The PDK used here is ASAP7 with modified .lib files: the timing, capacitance and power values were changed, while the .lef, .gds and wire RC files are unchanged. All results below are for the modified .lib, and differ from what the original PDK gives.

<file path="config.mk">
export PLATFORM = asap7
export DESIGN_NAME = grf_flat
export DESIGN_NICKNAME = d
export VERILOG_FILES = /design/src/rtl/grf_if.sv /design/src/rtl/grf.sv /design/src/flat_wrapper.sv
export SDC_FILE = /design/constraint.sdc
export NUM_CORES = 2
export LEC_CHECK = 0
export ABC_AREA = 1
export CORE_AREA = 2 2 52.3 52.5
export CORNER = TC
export CTS_BUF_LIST = BUFx16f_ASAP7_75t_R
export CTS_CLUSTER_DIAMETER = 25
export CTS_CLUSTER_SIZE = 40
export DETAILED_ROUTE_END_ITERATION = 6
export DIE_AREA = 0 0 54.3 54.5
export DONT_BUFFER_PORTS = 1
export SKIP_LAST_GASP = 1
export SYNTH_ARGS = -nofsm -noshare
export SYNTH_HDL_FRONTEND = slang
export SYNTH_SLANG_ARGS = --single-unit
export TC_NLDM_LIB_FILES = /design/modified/asap7sc7p5t_AO_RVT_TT_nldm_211120.lib /design/modified/asap7sc7p5t_INVBUF_RVT_TT_nldm_220122.lib /design/modified/asap7sc7p5t_OA_RVT_TT_nldm_211120.lib /design/modified/asap7sc7p5t_SIMPLE_RVT_TT_nldm_211120.lib /design/modified/asap7sc7p5t_SEQ_RVT_TT_nldm_220123.lib
</file>
<file path="constraint.sdc">
# times in ps, capacitances in fF
create_clock -name clk -period 2170 [get_ports clk]
set_input_delay 217 -clock clk [delete_from_list [all_inputs] [get_ports clk]]
set_output_delay 217 -clock clk [all_outputs]
set_load 1 [all_outputs]
</file>
<file path="src/rtl/grf_if.sv">
// Register-file access bus: two read addresses with their data, plus the write-back port.
interface grf_if #(
    parameter int DATA_WIDTH = 32,
    parameter int ADDR_WIDTH = 5
);
    logic [ADDR_WIDTH-1:0] A1;
    logic [ADDR_WIDTH-1:0] A2;
    logic [ADDR_WIDTH-1:0] A3;
    logic [DATA_WIDTH-1:0] WD;
    logic                  En;
    logic [DATA_WIDTH-1:0] BUSA;
    logic [DATA_WIDTH-1:0] BUSB;

    modport master (
        output A1, A2, A3, WD, En,
        input  BUSA, BUSB
    );

    modport slave (
        input  A1, A2, A3, WD, En,
        output BUSA, BUSB
    );
endinterface

</file>
<file path="src/rtl/grf.sv">
// MIPS general-purpose register file: $0 hardwired to zero, two combinational
// read ports that forward a same-cycle write-back, one synchronous write port.
module grf #(
    parameter int DATA_WIDTH = 32,
    parameter int ADDR_WIDTH = 5
) (
    input  logic  clk,
    input  logic  reset,
    grf_if.slave  bus
);
    localparam int NREG = 1 << ADDR_WIDTH;

    logic [DATA_WIDTH-1:0] regs_q [NREG];
    logic                  wr_en_d;

    // $0 is never a write target, so it is also never a forwarding source.
    assign wr_en_d = bus.En && (bus.A3 != '0);

    always_ff @(posedge clk or posedge reset) begin
        if (reset) begin
            for (int i = 0; i < NREG; i++) begin
                regs_q[i] <= '0;
            end
        end else if (wr_en_d) begin
            regs_q[bus.A3] <= bus.WD;
        end
    end

    // Forwarding is deliberately not gated by reset: decode sees WD whenever a write targets it.
    always_comb begin
        bus.BUSA = '0;
        if (bus.A1 != '0) begin
            if (wr_en_d && (bus.A3 == bus.A1)) begin
                bus.BUSA = bus.WD;
            end else begin
                bus.BUSA = regs_q[bus.A1];
            end
        end
    end

    always_comb begin
        bus.BUSB = '0;
        if (bus.A2 != '0) begin
            if (wr_en_d && (bus.A3 == bus.A2)) begin
                bus.BUSB = bus.WD;
            end else begin
                bus.BUSB = regs_q[bus.A2];
            end
        end
    end
endmodule

</file>
<file path="src/flat_wrapper.sv">
// flat-port wrapper written by rule: the top's interface ports become plain ports
module grf_flat 
#(
    parameter int DATA_WIDTH = 32,
    parameter int ADDR_WIDTH = 5
)
  (clk, reset, bus_A1, bus_A2, bus_A3, bus_WD, bus_En, bus_BUSA, bus_BUSB);
  grf_if #(.DATA_WIDTH(DATA_WIDTH), .ADDR_WIDTH(ADDR_WIDTH)) bus_i ();
  input  logic clk;
  input  logic reset;
  input wire logic [$bits(bus_i.A1)-1:0] bus_A1;
  input wire logic [$bits(bus_i.A2)-1:0] bus_A2;
  input wire logic [$bits(bus_i.A3)-1:0] bus_A3;
  input wire logic [$bits(bus_i.WD)-1:0] bus_WD;
  input wire logic [$bits(bus_i.En)-1:0] bus_En;
  output wire logic [$bits(bus_i.BUSA)-1:0] bus_BUSA;
  output wire logic [$bits(bus_i.BUSB)-1:0] bus_BUSB;
  assign bus_i.A1 = bus_A1;
  assign bus_i.A2 = bus_A2;
  assign bus_i.A3 = bus_A3;
  assign bus_i.WD = bus_WD;
  assign bus_i.En = bus_En;
  assign bus_BUSA = bus_i.BUSA;
  assign bus_BUSB = bus_i.BUSB;
  grf #(.DATA_WIDTH(DATA_WIDTH), .ADDR_WIDTH(ADDR_WIDTH)) u_core (.clk(clk), .reset(reset), .bus(bus_i));
endmodule
</file>
<file path="asap7_excerpts/config.mk">
# Excerpt of asap7/config.mk
# The design's config.mk overrides what is set with ?=.
export DONT_USE_CELLS          = *x1p*_ASAP7* *xp*_ASAP7*
export DONT_USE_CELLS          += SDF* ICG*
export MIN_ROUTING_LAYER       ?= M2
export MIN_CLK_ROUTING_LAYER   ?= M4
export MAX_ROUTING_LAYER       ?= M7
</file>
<file path="asap7_excerpts/tech.lef">
# Excerpt of asap7/lef/asap7_tech_1x_201209.lef
LAYER M1
  TYPE ROUTING ;
  DIRECTION VERTICAL ;
  PITCH 0.036 ;
  WIDTH 0.018 ;
END M1
LAYER M2
  TYPE ROUTING ;
  DIRECTION HORIZONTAL ;
  WIDTH 0.018 ;
  PITCH 0.045 0.036 ;
END M2
LAYER M3
  TYPE ROUTING ;
  DIRECTION VERTICAL ;
  PITCH 0.036 ;
  WIDTH 0.018 ;
END M3
LAYER M4
  TYPE ROUTING ;
  DIRECTION HORIZONTAL ;
  PITCH 0.048 ;
  WIDTH 0.024 ;
END M4
LAYER M5
  TYPE ROUTING ;
  DIRECTION VERTICAL ;
  PITCH 0.048 ;
  WIDTH 0.024 ;
END M5
LAYER M6
  TYPE ROUTING ;
  DIRECTION HORIZONTAL ;
  PITCH 0.064 ;
  WIDTH 0.032 ;
END M6
LAYER M7
  TYPE ROUTING ;
  DIRECTION VERTICAL ;
  PITCH 0.064 ;
  WIDTH 0.032 ;
  TYPE ROUTING ;
  DIRECTION VERTICAL ;
END M7
# Excerpt of asap7/lef/asap7sc7p5t_28_R_1x_220121a.lef
SITE asap7sc7p5t
  CLASS CORE ;
  SIZE 0.054 BY 0.270 ;
END asap7sc7p5t
</file>
<file path="asap7_excerpts/setRC.tcl">
# Excerpt of asap7/setRC.tcl
# kohm/um and fF/um, for estimates until the routed wires are extracted.
set_layer_rc -layer M2 -resistance 4.62311E-02 -capacitance 1.84542E-01
set_layer_rc -layer M3 -resistance 3.63251E-02 -capacitance 1.53955E-01
set_layer_rc -layer M4 -resistance 2.03083E-02 -capacitance 1.89434E-01
set_layer_rc -layer M5 -resistance 1.93005E-02 -capacitance 1.71593E-01
set_layer_rc -layer M6 -resistance 1.18619E-02 -capacitance 1.76146E-01
set_layer_rc -layer M7 -resistance 1.25311E-02 -capacitance 1.47030E-01
set_wire_rc -signal -resistance 3.23151E-02 -capacitance 1.73323E-01
set_wire_rc -clock -resistance 5.13971E-02 -capacitance 1.44549E-01
</file>
<file path="asap7_excerpts/modified/cells.lib">
/* modified .lib: these are not the original PDK's values */
/* Excerpt of the modified library that the flow read. Cells: for some kinds of gate, the type with
   the most instances after synthesis. Some cells of the worst setup path after layout are included.
   Delay tables are given for some arcs of that path, cut to the rows and columns near its slews and
   loads. Where several tables fit an arc's edges, the slowest sets its delay; tables that set no
   delay on this path are left out. The other tables are samples, cut to their first index points.
   Units and nominal conditions, the same in each file, are given once. Other cells, attributes and
   tables are omitted. */
/* /design/modified/asap7sc7p5t_AO_RVT_TT_nldm_211120.lib (modified) */
library (asap7sc7p5t_AO_RVT_TT_nldm_211120) {
  delay_model : table_lookup;
  capacitive_load_unit (1,ff);
  leakage_power_unit : "1pW";
  time_unit : "1ps";
  voltage_unit : "1V";
  nom_voltage : 0.7;
  lu_table_template (delay_template_7x7_x1) {
    variable_1 : input_net_transition;
    variable_2 : total_output_net_capacitance;
  }
  cell (AO21x1_ASAP7_75t_R) {
    area : 0.08748;
    leakage_power () {
      value : 145.6;
    }
    pin (Y) {
      direction : output;
      function : "(A1 * A2) + (B)";
      max_capacitance : 46.08;
    }
    pin (A1) {
      direction : input;
      capacitance : 0.622748;
    }
    pin (A2) {
      direction : input;
      capacitance : 0.638422;
    }
    pin (B) {
      direction : input;
      capacitance : 0.639225;
    }
  }
  cell (AOI21x1_ASAP7_75t_R) {
    area : 0.11664;
    pin (Y) {
      direction : output;
      function : "(!A1 * !B) + (!A2 * !B)";
      max_capacitance : 23.04;
      timing () {
        related_pin : "B";
        timing_sense : negative_unate;
        timing_type : combinational;
        when : "(A1 * !A2)";
        cell_rise (delay_template_7x7_x1) {
          index_1 ("20, 40, 80");
          index_2 ("0.72, 1.44");
          values ( \
            "10.5652, 12.7254", \
            "13.6107, 16.5375", \
            "17.6781, 21.5724" \
          );
        }
      }
    }
    pin (A1) {
      direction : input;
      capacitance : 1.24602;
    }
    pin (A2) {
      direction : input;
      capacitance : 1.07888;
    }
    pin (B) {
      direction : input;
      capacitance : 1.27049;
    }
  }
}
/* /design/modified/asap7sc7p5t_INVBUF_RVT_TT_nldm_220122.lib (modified) */
library (asap7sc7p5t_INVBUF_RVT_TT_nldm_211120) {
  lu_table_template (delay_template_7x7_x1) {
    variable_1 : input_net_transition;
    variable_2 : total_output_net_capacitance;
  }
  cell (BUFx24_ASAP7_75t_R) {
    area : 0.4374;
    pin (Y) {
      direction : output;
      function : "A";
      max_capacitance : 1474.56;
      timing () {
        related_pin : "A";
        timing_sense : positive_unate;
        timing_type : combinational;
        cell_fall (delay_template_7x7_x1) {
          index_1 ("10, 20, 40, 80");
          index_2 ("46.08, 92.16, 184.32, 368.64");
          values ( \
            "28.759, 36.1689, 49.9558, 76.6329", \
            "31.7472, 39.1987, 52.9351, 79.6521", \
            "37.8211, 45.2823, 58.9716, 85.6577", \
            "47.5785, 55.1323, 68.9742, 95.6932" \
          );
        }
      }
    }
    pin (A) {
      direction : input;
      capacitance : 1.73919;
    }
  }
  cell (BUFx2_ASAP7_75t_R) {
    area : 0.0729;
    leakage_power () {
      value : 249.66;
    }
    pin (Y) {
      direction : output;
      function : "A";
      max_capacitance : 92.16;
    }
    pin (A) {
      direction : input;
      capacitance : 0.395366;
    }
  }
  cell (BUFx3_ASAP7_75t_R) {
    area : 0.08748;
    pin (Y) {
      direction : output;
      function : "A";
      max_capacitance : 92.16;
      timing () {
        related_pin : "A";
        timing_sense : positive_unate;
        timing_type : combinational;
        cell_rise (delay_template_7x7_x1) {
          index_1 ("160, 320");
          index_2 ("11.52, 23.04, 46.08");
          values ( \
            "47.548, 60.2689, 85.6452", \
            "58.3023, 70.9364, 96.1638" \
          );
        }
      }
    }
    pin (A) {
      direction : input;
      capacitance : 0.465897;
    }
  }
  cell (BUFx6f_ASAP7_75t_R) {
    area : 0.1458;
    pin (Y) {
      direction : output;
      function : "A";
      max_capacitance : 184.32;
      timing () {
        related_pin : "A";
        timing_sense : positive_unate;
        timing_type : combinational;
        cell_rise (delay_template_7x7_x1) {
          index_1 ("40, 80, 160");
          index_2 ("92.16, 184.32");
          values ( \
            "71.2171, 122.364", \
            "77.0106, 128.098", \
            "84.8343, 136.298" \
          );
        }
      }
    }
    pin (A) {
      direction : input;
      capacitance : 0.890124;
    }
  }
  cell (INVx1_ASAP7_75t_R) {
    area : 0.04374;
    leakage_power () {
      value : 95.1554;
    }
    pin (Y) {
      direction : output;
      function : "!A";
      max_capacitance : 46.08;
    }
    pin (A) {
      direction : input;
      capacitance : 0.644725;
    }
  }
  cell (INVx4_ASAP7_75t_R) {
    area : 0.08748;
    pin (Y) {
      direction : output;
      function : "!A";
      max_capacitance : 184.32;
      timing () {
        related_pin : "A";
        timing_sense : negative_unate;
        timing_type : combinational;
        cell_rise (delay_template_7x7_x1) {
          index_1 ("160, 320");
          index_2 ("46.08, 92.16");
          values ( \
            "99.6259, 145.104", \
            "137.634, 197.613" \
          );
        }
      }
    }
    pin (A) {
      direction : input;
      capacitance : 2.42991;
    }
  }
}
/* /design/modified/asap7sc7p5t_OA_RVT_TT_nldm_211120.lib (modified) */
library (asap7sc7p5t_OA_RVT_TT_nldm_211120) {
  lu_table_template (delay_template_7x7_x1) {
    variable_1 : input_net_transition;
    variable_2 : total_output_net_capacitance;
  }
  power_lut_template (power_template_7x7_x1) {
    variable_1 : input_transition_time;
    variable_2 : total_output_net_capacitance;
  }
  cell (OAI21x1_ASAP7_75t_R) {
    area : 0.11664;
    leakage_power () {
      value : 197.52;
    }
    pin (Y) {
      direction : output;
      function : "(!A1 * !A2) + (!B)";
      max_capacitance : 46.08;
      timing () {
        related_pin : "A1";
        timing_sense : negative_unate;
        timing_type : combinational;
        cell_rise (delay_template_7x7_x1) {
          index_1 ("20, 40");
          index_2 ("0.72, 1.44, 2.88");
          values ( \
            "9.74688, 11.7149, 15.4273", \
            "12.6705, 15.2682, 19.6898" \
          );
        }
      }
      timing () {
        related_pin : "A2";
        timing_sense : negative_unate;
        timing_type : combinational;
        cell_fall (delay_template_7x7_x1) {
          index_1 ("10, 20, 40, 80");
          index_2 ("0.72, 1.44");
          values ( \
            "5.94775, 7.31764", \
            "7.22741, 8.77377", \
            "9.14036, 11.0083", \
            "11.6368, 14.1367" \
          );
        }
      }
      internal_power () {
        related_pin : "B";
        when : "(!A1 * A2)";
        rise_power (power_template_7x7_x1) {
          index_1 ("5, 10");
          index_2 ("0.72, 1.44");
          values ( \
            "0.258412, 0.261188", \
            "0.250885, 0.255912" \
          );
        }
      }
    }
    pin (A1) {
      direction : input;
      capacitance : 0.978912;
    }
    pin (A2) {
      direction : input;
      capacitance : 0.838197;
    }
    pin (B) {
      direction : input;
      capacitance : 1.10061;
    }
  }
}
/* /design/modified/asap7sc7p5t_SIMPLE_RVT_TT_nldm_211120.lib (modified) */
library (asap7sc7p5t_SIMPLE_RVT_TT_nldm_211120) {
  lu_table_template (delay_template_7x7_x1) {
    variable_1 : input_net_transition;
    variable_2 : total_output_net_capacitance;
  }
  power_lut_template (power_template_7x7_x1) {
    variable_1 : input_transition_time;
    variable_2 : total_output_net_capacitance;
  }
  cell (AND2x2_ASAP7_75t_R) {
    area : 0.08748;
    leakage_power () {
      value : 250.143;
    }
    pin (Y) {
      direction : output;
      function : "(A * B)";
      max_capacitance : 92.16;
      timing () {
        related_pin : "A";
        timing_sense : positive_unate;
        timing_type : combinational;
        cell_rise (delay_template_7x7_x1) {
          index_1 ("5, 10, 20");
          index_2 ("1.44, 2.88, 5.76");
          values ( \
            "19.4254, 23.0074, 29.2308", \
            "20.6363, 24.2075, 30.4549", \
            "22.944, 26.5091, 32.7406" \
          );
        }
      }
    }
    pin (A) {
      direction : input;
      capacitance : 0.492993;
    }
    pin (B) {
      direction : input;
      capacitance : 0.536848;
    }
  }
  cell (NAND2x1_ASAP7_75t_R) {
    area : 0.08748;
    leakage_power () {
      value : 143.24;
    }
    pin (Y) {
      direction : output;
      function : "(!A) + (!B)";
      max_capacitance : 46.08;
      timing () {
        related_pin : "A";
        timing_sense : negative_unate;
        timing_type : combinational;
        cell_rise (delay_template_7x7_x1) {
          index_1 ("5, 10");
          index_2 ("0.72, 1.44");
          values ( \
            "8.09414, 10.4062", \
            "9.43215, 11.8201" \
          );
        }
      }
    }
    pin (A) {
      direction : input;
      capacitance : 0.970379;
    }
    pin (B) {
      direction : input;
      capacitance : 0.970524;
    }
  }
  cell (NOR2x1_ASAP7_75t_R) {
    area : 0.08748;
    leakage_power () {
      value : 113.247;
    }
    pin (Y) {
      direction : output;
      function : "(!A * !B)";
      max_capacitance : 46.08;
      timing () {
        related_pin : "A";
        timing_sense : negative_unate;
        timing_type : combinational;
        cell_rise (delay_template_7x7_x1) {
          index_1 ("5, 10");
          index_2 ("0.72, 1.44");
          values ( \
            "9.02126, 11.7484", \
            "10.4828, 13.2314" \
          );
        }
      }
      internal_power () {
        related_pin : "B";
        rise_power (power_template_7x7_x1) {
          index_1 ("5, 10, 20");
          index_2 ("0.72, 1.44, 2.88");
          values ( \
            "0.157376, 0.16046, 0.162676", \
            "0.152386, 0.157132, 0.158449", \
            "0.148961, 0.151489, 0.154299" \
          );
        }
      }
    }
    pin (A) {
      direction : input;
      capacitance : 0.901224;
    }
    pin (B) {
      direction : input;
      capacitance : 0.915462;
    }
  }
  cell (OR2x2_ASAP7_75t_R) {
    area : 0.08748;
    leakage_power () {
      value : 289.859;
    }
    pin (Y) {
      direction : output;
      function : "(A) + (B)";
      max_capacitance : 92.16;
      timing () {
        related_pin : "A";
        timing_sense : positive_unate;
        timing_type : combinational;
        cell_rise (delay_template_7x7_x1) {
          index_1 ("5, 10");
          index_2 ("1.44, 2.88, 5.76");
          values ( \
            "12.7093, 15.0267, 19.1723", \
            "13.9211, 16.2495, 20.397" \
          );
        }
      }
    }
    pin (A) {
      direction : input;
      capacitance : 0.450978;
    }
    pin (B) {
      direction : input;
      capacitance : 0.46348;
    }
  }
  cell (TIEHIx1_ASAP7_75t_R) {
    area : 0.04374;
    leakage_power () {
      value : 1.21003;
    }
    pin (H) {
      direction : output;
      function : "1";
    }
  }
  cell (XOR2x2_ASAP7_75t_R) {
    area : 0.16038;
    leakage_power () {
      value : 246.474;
    }
    pin (Y) {
      direction : output;
      function : "(A * !B) + (!A * B)";
      max_capacitance : 92.16;
      timing () {
        related_pin : "A";
        timing_sense : positive_unate;
        timing_type : combinational;
        when : "!B";
        cell_rise (delay_template_7x7_x1) {
          index_1 ("5, 10");
          index_2 ("1.44, 2.88");
          values ( \
            "14.5583, 17.0273", \
            "15.3207, 17.788" \
          );
        }
      }
    }
    pin (A) {
      direction : input;
      capacitance : 0.856378;
    }
    pin (B) {
      direction : input;
      capacitance : 0.903989;
    }
  }
}
/* /design/modified/asap7sc7p5t_SEQ_RVT_TT_nldm_220123.lib (modified) */
library (asap7sc7p5t_SEQ_RVT_TT_nldm_220123) {
  lu_table_template (delay_template_7x7) {
    variable_1 : input_net_transition;
    variable_2 : total_output_net_capacitance;
  }
  power_lut_template (passive_power_template_7x1) {
    variable_1 : input_transition_time;
  }
  cell (DFFASRHQNx1_ASAP7_75t_R) {
    area : 0.37908;
    leakage_power () {
      value : 441.489;
    }
    pin (QN) {
      direction : output;
      function : "IQN";
      max_capacitance : 46.08;
      timing () {
        related_pin : "CLK";
        timing_sense : non_unate;
        timing_type : rising_edge;
        cell_rise (delay_template_7x7) {
          index_1 ("5, 10");
          index_2 ("0.72, 1.44, 2.88");
          values ( \
            "32.823, 36.1425, 41.601", \
            "33.9268, 37.2452, 42.7075" \
          );
        }
      }
    }
    pin (CLK) {
      direction : input;
      capacitance : 0.388835;
      internal_power () {
        when : "(!D * !RESETN * !SETN * !QN)";
        rise_power (passive_power_template_7x1) {
          index_1 ("5, 10");
          values ( \
            "0.205601, 0.203363" \
          );
        }
      }
    }
    pin (D) {
      direction : input;
      capacitance : 0.47181;
    }
    pin (RESETN) {
      direction : input;
      capacitance : 0.621424;
    }
    pin (SETN) {
      direction : input;
      capacitance : 0.906738;
    }
    ff (IQN,IQNN) {
      clear : "!SETN";
      clocked_on : "CLK";
      next_state : "!D";
      preset : "!RESETN";
    }
  }
}
</file>
Results with the modified .lib:
Word-level counts from Yosys, hierarchy flattened
Cells that the tools add are included.
{"block": "op_classes", "magnitude_cmp": 4, "bitwise": 3, "n_reduce_logical": 7, "n_eq_ne": 2, "muxes": 13}
{"op": "$bwmux W1024", "count": 1}
{"op": "$bmux W32 S5", "count": 2}
{"op": "$mux W32", "count": 9}
{"op": "$demux W32 S5", "count": 1}
{"op": "$ge A6 B6 Y1 const B", "count": 3}
{"op": "$not A5 Y6", "count": 3}
{"op": "$reduce_bool A5 Y1", "count": 3}
{"op": "$eq A5 B5 Y1", "count": 2}
{"op": "$lt A6 B1 Y1 const B", "count": 1}
{"op": "$logic_and A1 B1 Y1", "count": 4}
{"block": "word_totals", "reg_bits": 1024, "in_bits": 50, "out_inout_bits": 64, "elab_cells": 61}

Logic depth before layout (Yosys ltp)
{"block": "logic_depth", "depth_word": 6, "mapped_depth": 10, "ltp_nobuf": 7}

Worst setup path after synthesis
OpenSTA, ideal clock, no wires.
{"block": "synth_path", "path_kind": "input to output", "startpoint": "input port bus_A1[4]", "endpoint": "output port bus_BUSA[24]", "path_stages": 9, "arrival_ps": 353.0, "setup_slack_ps": 1600.0, "required_ps": 1953.0, "path_buffers": 3, "cell_sequence": "BUFx2 > XOR2x2 > OR3x1 > OR3x1 > BUFx3 > INVx4 > BUFx12f > NAND2x1 > OAI21x1"}
{"block": "synth_via", "elab_chain_cells": 6, "elab_cells_between_ends": 9, "classes_between": "eq/ne: 1; mux: 5; bitwise: 1; reduce/logical: 2"}
{"element": "start: declaration", "line": "flat_wrapper.sv:11", "rtl": "input wire logic [$bits(bus_i.A1)-1:0] bus_A1;"}
{"element": "$not A5 Y6 (not written as such)", "line": "grf.sv:36", "rtl": "bus.BUSA = regs_q[bus.A1];"}
{"element": "$bmux W32 S5", "line": "grf.sv:36"}
{"element": "$mux W32 (not written as such) (2 in series)", "line": "grf.sv:36"}
{"element": "$mux W32", "line": "grf.sv:33", "rtl": "if (wr_en_d && (bus.A3 == bus.A1)) begin"}
{"element": "$mux W32 *", "line": "grf.sv:32", "rtl": "if (bus.A1 != '0) begin"}
{"element": "end: declaration", "line": "flat_wrapper.sv:16", "rtl": "output wire logic [$bits(bus_i.BUSA)-1:0] bus_BUSA;"}
Mark *: on every way between the ends. The rest lies on a longest branch, timed or not. The select of a mux whose other input is x is not followed.

Worst setup path in the final report
{"block": "layout_path", "startpoint": "input port bus_A1[1]", "endpoint": "output port bus_BUSA[9]"}
Same word-level chain as after synthesis.

Use of the excerpt's cells after synthesis
{"cell_type": "OAI21x1", "count": 1003, "total_area_um2": 116.990}
{"cell_type": "DFFASRHQNx1", "count": 992, "total_area_um2": 376.047}
{"cell_type": "NOR2x1", "count": 949, "total_area_um2": 83.019}
{"cell_type": "NAND2x1", "count": 843, "total_area_um2": 73.746}
{"cell_type": "AO21x1", "count": 807, "total_area_um2": 70.596}
{"cell_type": "INVx1", "count": 752, "total_area_um2": 32.892}
{"cell_type": "AOI21x1", "count": 746, "total_area_um2": 87.013}
{"cell_type": "BUFx2", "count": 412, "total_area_um2": 30.035}
{"cell_type": "BUFx3", "count": 179, "total_area_um2": 15.659}
{"cell_type": "BUFx6f", "count": 61, "total_area_um2": 8.894}
{"cell_type": "OR2x2", "count": 29, "total_area_um2": 2.537}
{"cell_type": "XOR2x2", "count": 6, "total_area_um2": 0.962}
{"cell_type": "AND2x2", "count": 4, "total_area_um2": 0.350}
{"cell_type": "INVx4", "count": 1, "total_area_um2": 0.087}
{"cell_type": "TIEHIx1", "count": 1, "total_area_um2": 0.044}
{"cell_type": "other types (15)", "count": 911, "total_area_um2": 106.565}
{"cell_type": "total", "count": 7696, "total_area_um2": 1005.437}

Worst setup path after layout, arc by arc
Extracted parasitics: loads include the wires, and delays are computed at the effective capacitance, not at the whole load.
{"block": "layout_launch", "path_kind": "input to output", "input_arrival_ps": 217.0}
{"cell_type": "BUFx24", "pins": "A to Y", "edge_in_out": "fall to fall", "input_wire_delay_ps": 10.2, "in_slew_ps": 32.2, "fanout": 62, "load_cap_fF": 104.61, "cell_delay_ps": 28.8, "out_arrival_ps": 255.9}
{"cell_type": "INVx4", "pins": "A to Y", "edge_in_out": "fall to rise", "input_wire_delay_ps": 76.8, "in_slew_ps": 245.8, "fanout": 41, "load_cap_fF": 54.04, "cell_delay_ps": 123.8, "out_arrival_ps": 456.5}
{"cell_type": "BUFx3", "pins": "A to Y", "edge_in_out": "rise to rise", "input_wire_delay_ps": 14.9, "in_slew_ps": 177.7, "fanout": 24, "load_cap_fF": 31.61, "cell_delay_ps": 65.6, "out_arrival_ps": 537.0}
{"cell_type": "BUFx6f", "pins": "A to Y", "edge_in_out": "rise to rise", "input_wire_delay_ps": 11.1, "in_slew_ps": 94.6, "fanout": 72, "load_cap_fF": 94.72, "cell_delay_ps": 43.9, "out_arrival_ps": 592.0}
{"cell_type": "BUFx3", "pins": "A to Y", "edge_in_out": "rise to rise", "input_wire_delay_ps": 111.0, "in_slew_ps": 357.3, "fanout": 32, "load_cap_fF": 38.61, "cell_delay_ps": 82.0, "out_arrival_ps": 785.1}
{"cell_type": "OAI21x1", "pins": "B to Y", "edge_in_out": "rise to fall", "input_wire_delay_ps": 18.1, "in_slew_ps": 121.6, "fanout": 1, "load_cap_fF": 1.44, "cell_delay_ps": 19.0, "out_arrival_ps": 822.2}
{"cell_type": "AOI21x1", "pins": "B to Y", "edge_in_out": "fall to rise", "input_wire_delay_ps": 0.1, "in_slew_ps": 21.9, "fanout": 1, "load_cap_fF": 1.17, "cell_delay_ps": 12.2, "out_arrival_ps": 834.5}
{"cell_type": "OAI21x1", "pins": "A1 to Y", "edge_in_out": "rise to fall", "input_wire_delay_ps": 0.1, "in_slew_ps": 23.1, "fanout": 1, "load_cap_fF": 1.17, "cell_delay_ps": 8.1, "out_arrival_ps": 842.7}
{"cell_type": "AOI21x1", "pins": "A2 to Y", "edge_in_out": "fall to rise", "input_wire_delay_ps": 0.1, "in_slew_ps": 28.7, "fanout": 1, "load_cap_fF": 1.36, "cell_delay_ps": 13.2, "out_arrival_ps": 856.0}
{"cell_type": "OAI21x1", "pins": "A2 to Y", "edge_in_out": "rise to fall", "input_wire_delay_ps": 0.2, "in_slew_ps": 27.5, "fanout": 1, "load_cap_fF": 1.36, "cell_delay_ps": 9.4, "out_arrival_ps": 865.6}
{"cell_type": "OAI21x1", "pins": "A1 to Y", "edge_in_out": "fall to rise", "input_wire_delay_ps": 0.2, "in_slew_ps": 26.0, "fanout": 1, "load_cap_fF": 2.45, "cell_delay_ps": 15.3, "out_arrival_ps": 881.1}
{"block": "layout_path_end", "arrival_ps": 881.7, "required_ps": 1953.0, "setup_slack_ps": 1071.3}

Results with the modified .lib:
==> metrics.yaml <==
layout:
  top_register: "u_core.regs_q"
  final_area_sq_mm: 0.001029
  area_growth_pct: 2.312
  nNetsFinal: 8154
  layout-drive-gt1-share_pct: 9.403
  nFillCells: 12471
  largest_reg_flops: 992
  reg_top3: "u_core.regs_q: 992 flops"
  regArea_sq_um: 376.0
  antenna_cells: 0
  multi_input_area_sq_um: 532.3
  final_util_pct: 40.79
critical_path:
  path_class: "in2out"
  worst-path-max-fanout: 72
  crit_required_ps: 1953
  crit-reg2reg-capture: "u_core.regs_q[194]"
  start_kind: "input pin"
  regToRegSetupSlack_ps: 2080
  arrival_ps: 882
  cp-end-kind: "output port"
  r2r_start: "u_core.regs_q[194]"
  r2r_cells: 2
yosys:
  synthesis.area_sq_mm: 0.001005
  synth_comb_area_leader: "compound AO/OA/AOI/OAI gates"
  avgSynthCellArea_sq_um: 0.1306
  ys_ff_latch: 992
  synth-xor-area-share_pct: 0.1595
  synthAdderAreaFrac_pct: 0
  synth_cells: 7696
  yosys.area_share.simple_pct: 16.44
  ys.flop_type: "DFFASRHQNx1"
  yosysWarnings: 1
  ys_seq_area_share_pct: 37.40
  ys_top_cells_by_area: "DFFASRHQNx1 (37%), OAI21x1 (12%), AOI21x1 (8.7%)"
  synth_compound_area_share_pct: 36.35
  yosysUniqueCellTypes: 30
  synth_top_area_share_pct: 37.40
  ys_async_sr_fraction_pct: 100.0
  synth.largest_area_cell: "DFFASRHQNx1"
placement:
  io_buffers: 0
  dpl_cell_area_sq_mm: 0.001015
  place_ws_ps: 1192
  routabilityCongestion: 0.5722
  hpwl_um: 17330
clock_network:
  postCtsSetupBuffers: 0
  h-tree-depth: 1
  cts_tree: "built"
  cts_resized: 0
  clock-sinks: 992
  worstSkewPairLatency_ps: 70
  clkSlewWorstSetupHoldPaths_ps: 24
  clockRootBuffer: "BUFx16f"
  cts_hold_buf: 0
  cts_buffers: 28
  clk_path_buf_depth: 3
global_routing:
  grt_max_degree: 271
  gr-total-overflow: 0
  grt_usage_pct: 12.15
  grt_first_pass_wirelength_um: 43400
  grt_pass1_vias: 62927
timing:
  fin_crit_sh_pct: 50.63
  final_max_slew_viol_count: 109
  hold_viol: 0
  slew_headroom_pct: -18.34
  fin_hold_ws_ps: 44.10
  setup-violations-final: 0
  worst_pin_slew_ps: 378.7
  fmax_mhz: 910.2
  tns_ps: 0
  fin_ws_ps: 1071
  fin_skew_ps: 0
  min_period_ps: 1099
  rsz0062_at_grt: "no"
detailed_routing:
  drtIter0Drc: 1673
  dr.pass1.iters: 4
  routedWlPerCell_um: 3.584
  postRouteAntennaNets: 0
  via_per_inst: 8.720
  vias: 75548
  drc_errors: 0
  wirelength_um: 31060
power_and_ir_drop:
  ir_drop_uv: 656.4
  p_per_area_mw_per_mm2: 1214
  power_leakage_uw: 0.9458
outcome:
  violations: "max-slew violations"
  outcome: "finished, violations left"
floorplan:
  die_area_sq_mm: 0.002959
  fp.dieH_um: 54.50
  io_pins: 114
  die_w_um: 54.30
  core_sq_mm: 0.002522
  initial_core_util_pct: 39.87
  placementRows: 186
job:
  maxCapViolations: 0
hold_path:
  hold_path_class: "reg2reg"
  min_to: "u_core.regs_q[546]"
  min_from: "u_core.regs_q[546]"
  hold_depth: 2
metal layers:
metal  up-vias  wire length, um  track usage, %
M2       44395            11100           28.69
M6           0                0               0
M4         319             4017           3.255
M1       25034                -               -
M3        5800            15150           25.15
M5           0              792           1.941
M7           -                0               0
through the flow:
| step | std cells | power (uW) |
|---|---|---|
| after floorplan | 8687 | 985.8 |
| after global placement | 8622 | 1020 |
| after detailed placement | 8624 | 1025 |
| after CTS | 8654 | 1240 |
| after global routing | 8664 | 1289 |
| final | 8664 | 1248 |
critical path, cell delays in order:
cell	delay, ps
BUFx24	29
INVx4	124
BUFx3	66
BUFx6f	44
BUFx3	82
OAI21x1	19
AOI21x1	12
OAI21x1	8
AOI21x1	13
OAI21x1	9
OAI21x1	15
logic make-up after synthesis:
kind of cell              after synthesis
xor gates and xnor gates               10
buffers and inverters                1481
AOI/OAI and AO/OA                    3341
other                                   1
DFF                                   992
and+or+nand+nor                      1871
area by class of cell:
type	instances	area share (%)
Multi-Input combinational cell	5222	51.75
Sequential cell	992	36.56
Tie cell	992	4.218
Inverter	764	3.325
Timing Repair Buffer	104	1.650
Tap cell	560	1.587
Clock buffer	29	0.9043
Clock inverter	1	0.009921
synth_stat cells (4+ instances only):
library cell     n
AND2x2           4
AND3x1           4
AO21x1         807
AO21x2          10
AOI21x1        746
BUFx12f          9
BUFx2          412
BUFx3          179
BUFx4           13
BUFx4f          34
BUFx5            9
BUFx6f          61
DFFASRHQNx1    992
INVx1          752
INVx2            6
INVx3            4
NAND2x1        843
NAND2x2         14
NOR2x1         949
NOR2x2          13
OA21x2         529
OAI21x1       1003
OAI22x1        246
OR2x2           29
OR3x1           15
XNOR2x2          4
XOR2x2           6
layout by cell type (no fill, tap or decap):
master       synthesis  layout
AND2x2               4       4
AND3x1               4       4
AO21x1             807     807
AO21x2              10      10
AOI21x1            746     746
BUFx16f              0      29
BUFx24               0      19
BUFx3              179      64
BUFx6f              61      21
DFFASRHQNx1        992     992
INVx1              752     745
INVx11               0       1
INVx2                6       5
INVx3                4       7
INVx4                1       3
INVx5                1       2
INVx6                0       1
INVx8                0       1
NAND2x1            843     843
NAND2x2             14      14
NOR2x1             949     949
NOR2x2              13      13
OA21x2             529     529
OAI21x1           1003    1003
OAI22x1            246     246
OR2x2               29      29
OR3x1               15      15
TIEHIx1              1     992
XNOR2x2              4       4
XOR2x2               6       6
power breakdown:
| group | switching [uW] | internal (uW) |
|---|---|---|
| registers | 112 | 475 |
| clock network | 155 | 66.8 |
| logic | 267 | 173 |
how the worst max path moves through the flow:
stage / start / end / slack (ps) / cells past startpoint
after floorplan: reset / u_core.regs_q[0] / 841 / 1
after global placement: bus_A1[1] / bus_BUSA[9] / 1189 / 10
after detailed placement: bus_A1[1] / bus_BUSA[2] / 1192 / 10
after CTS: bus_A1[1] / bus_BUSA[2] / 1201 / 10
after global routing: bus_A1[0] / bus_BUSA[13] / 1133 / 11
final: bus_A1[1] / bus_BUSA[9] / 1071 / 11
Note: power is estimated with default switching activity, not from simulation.
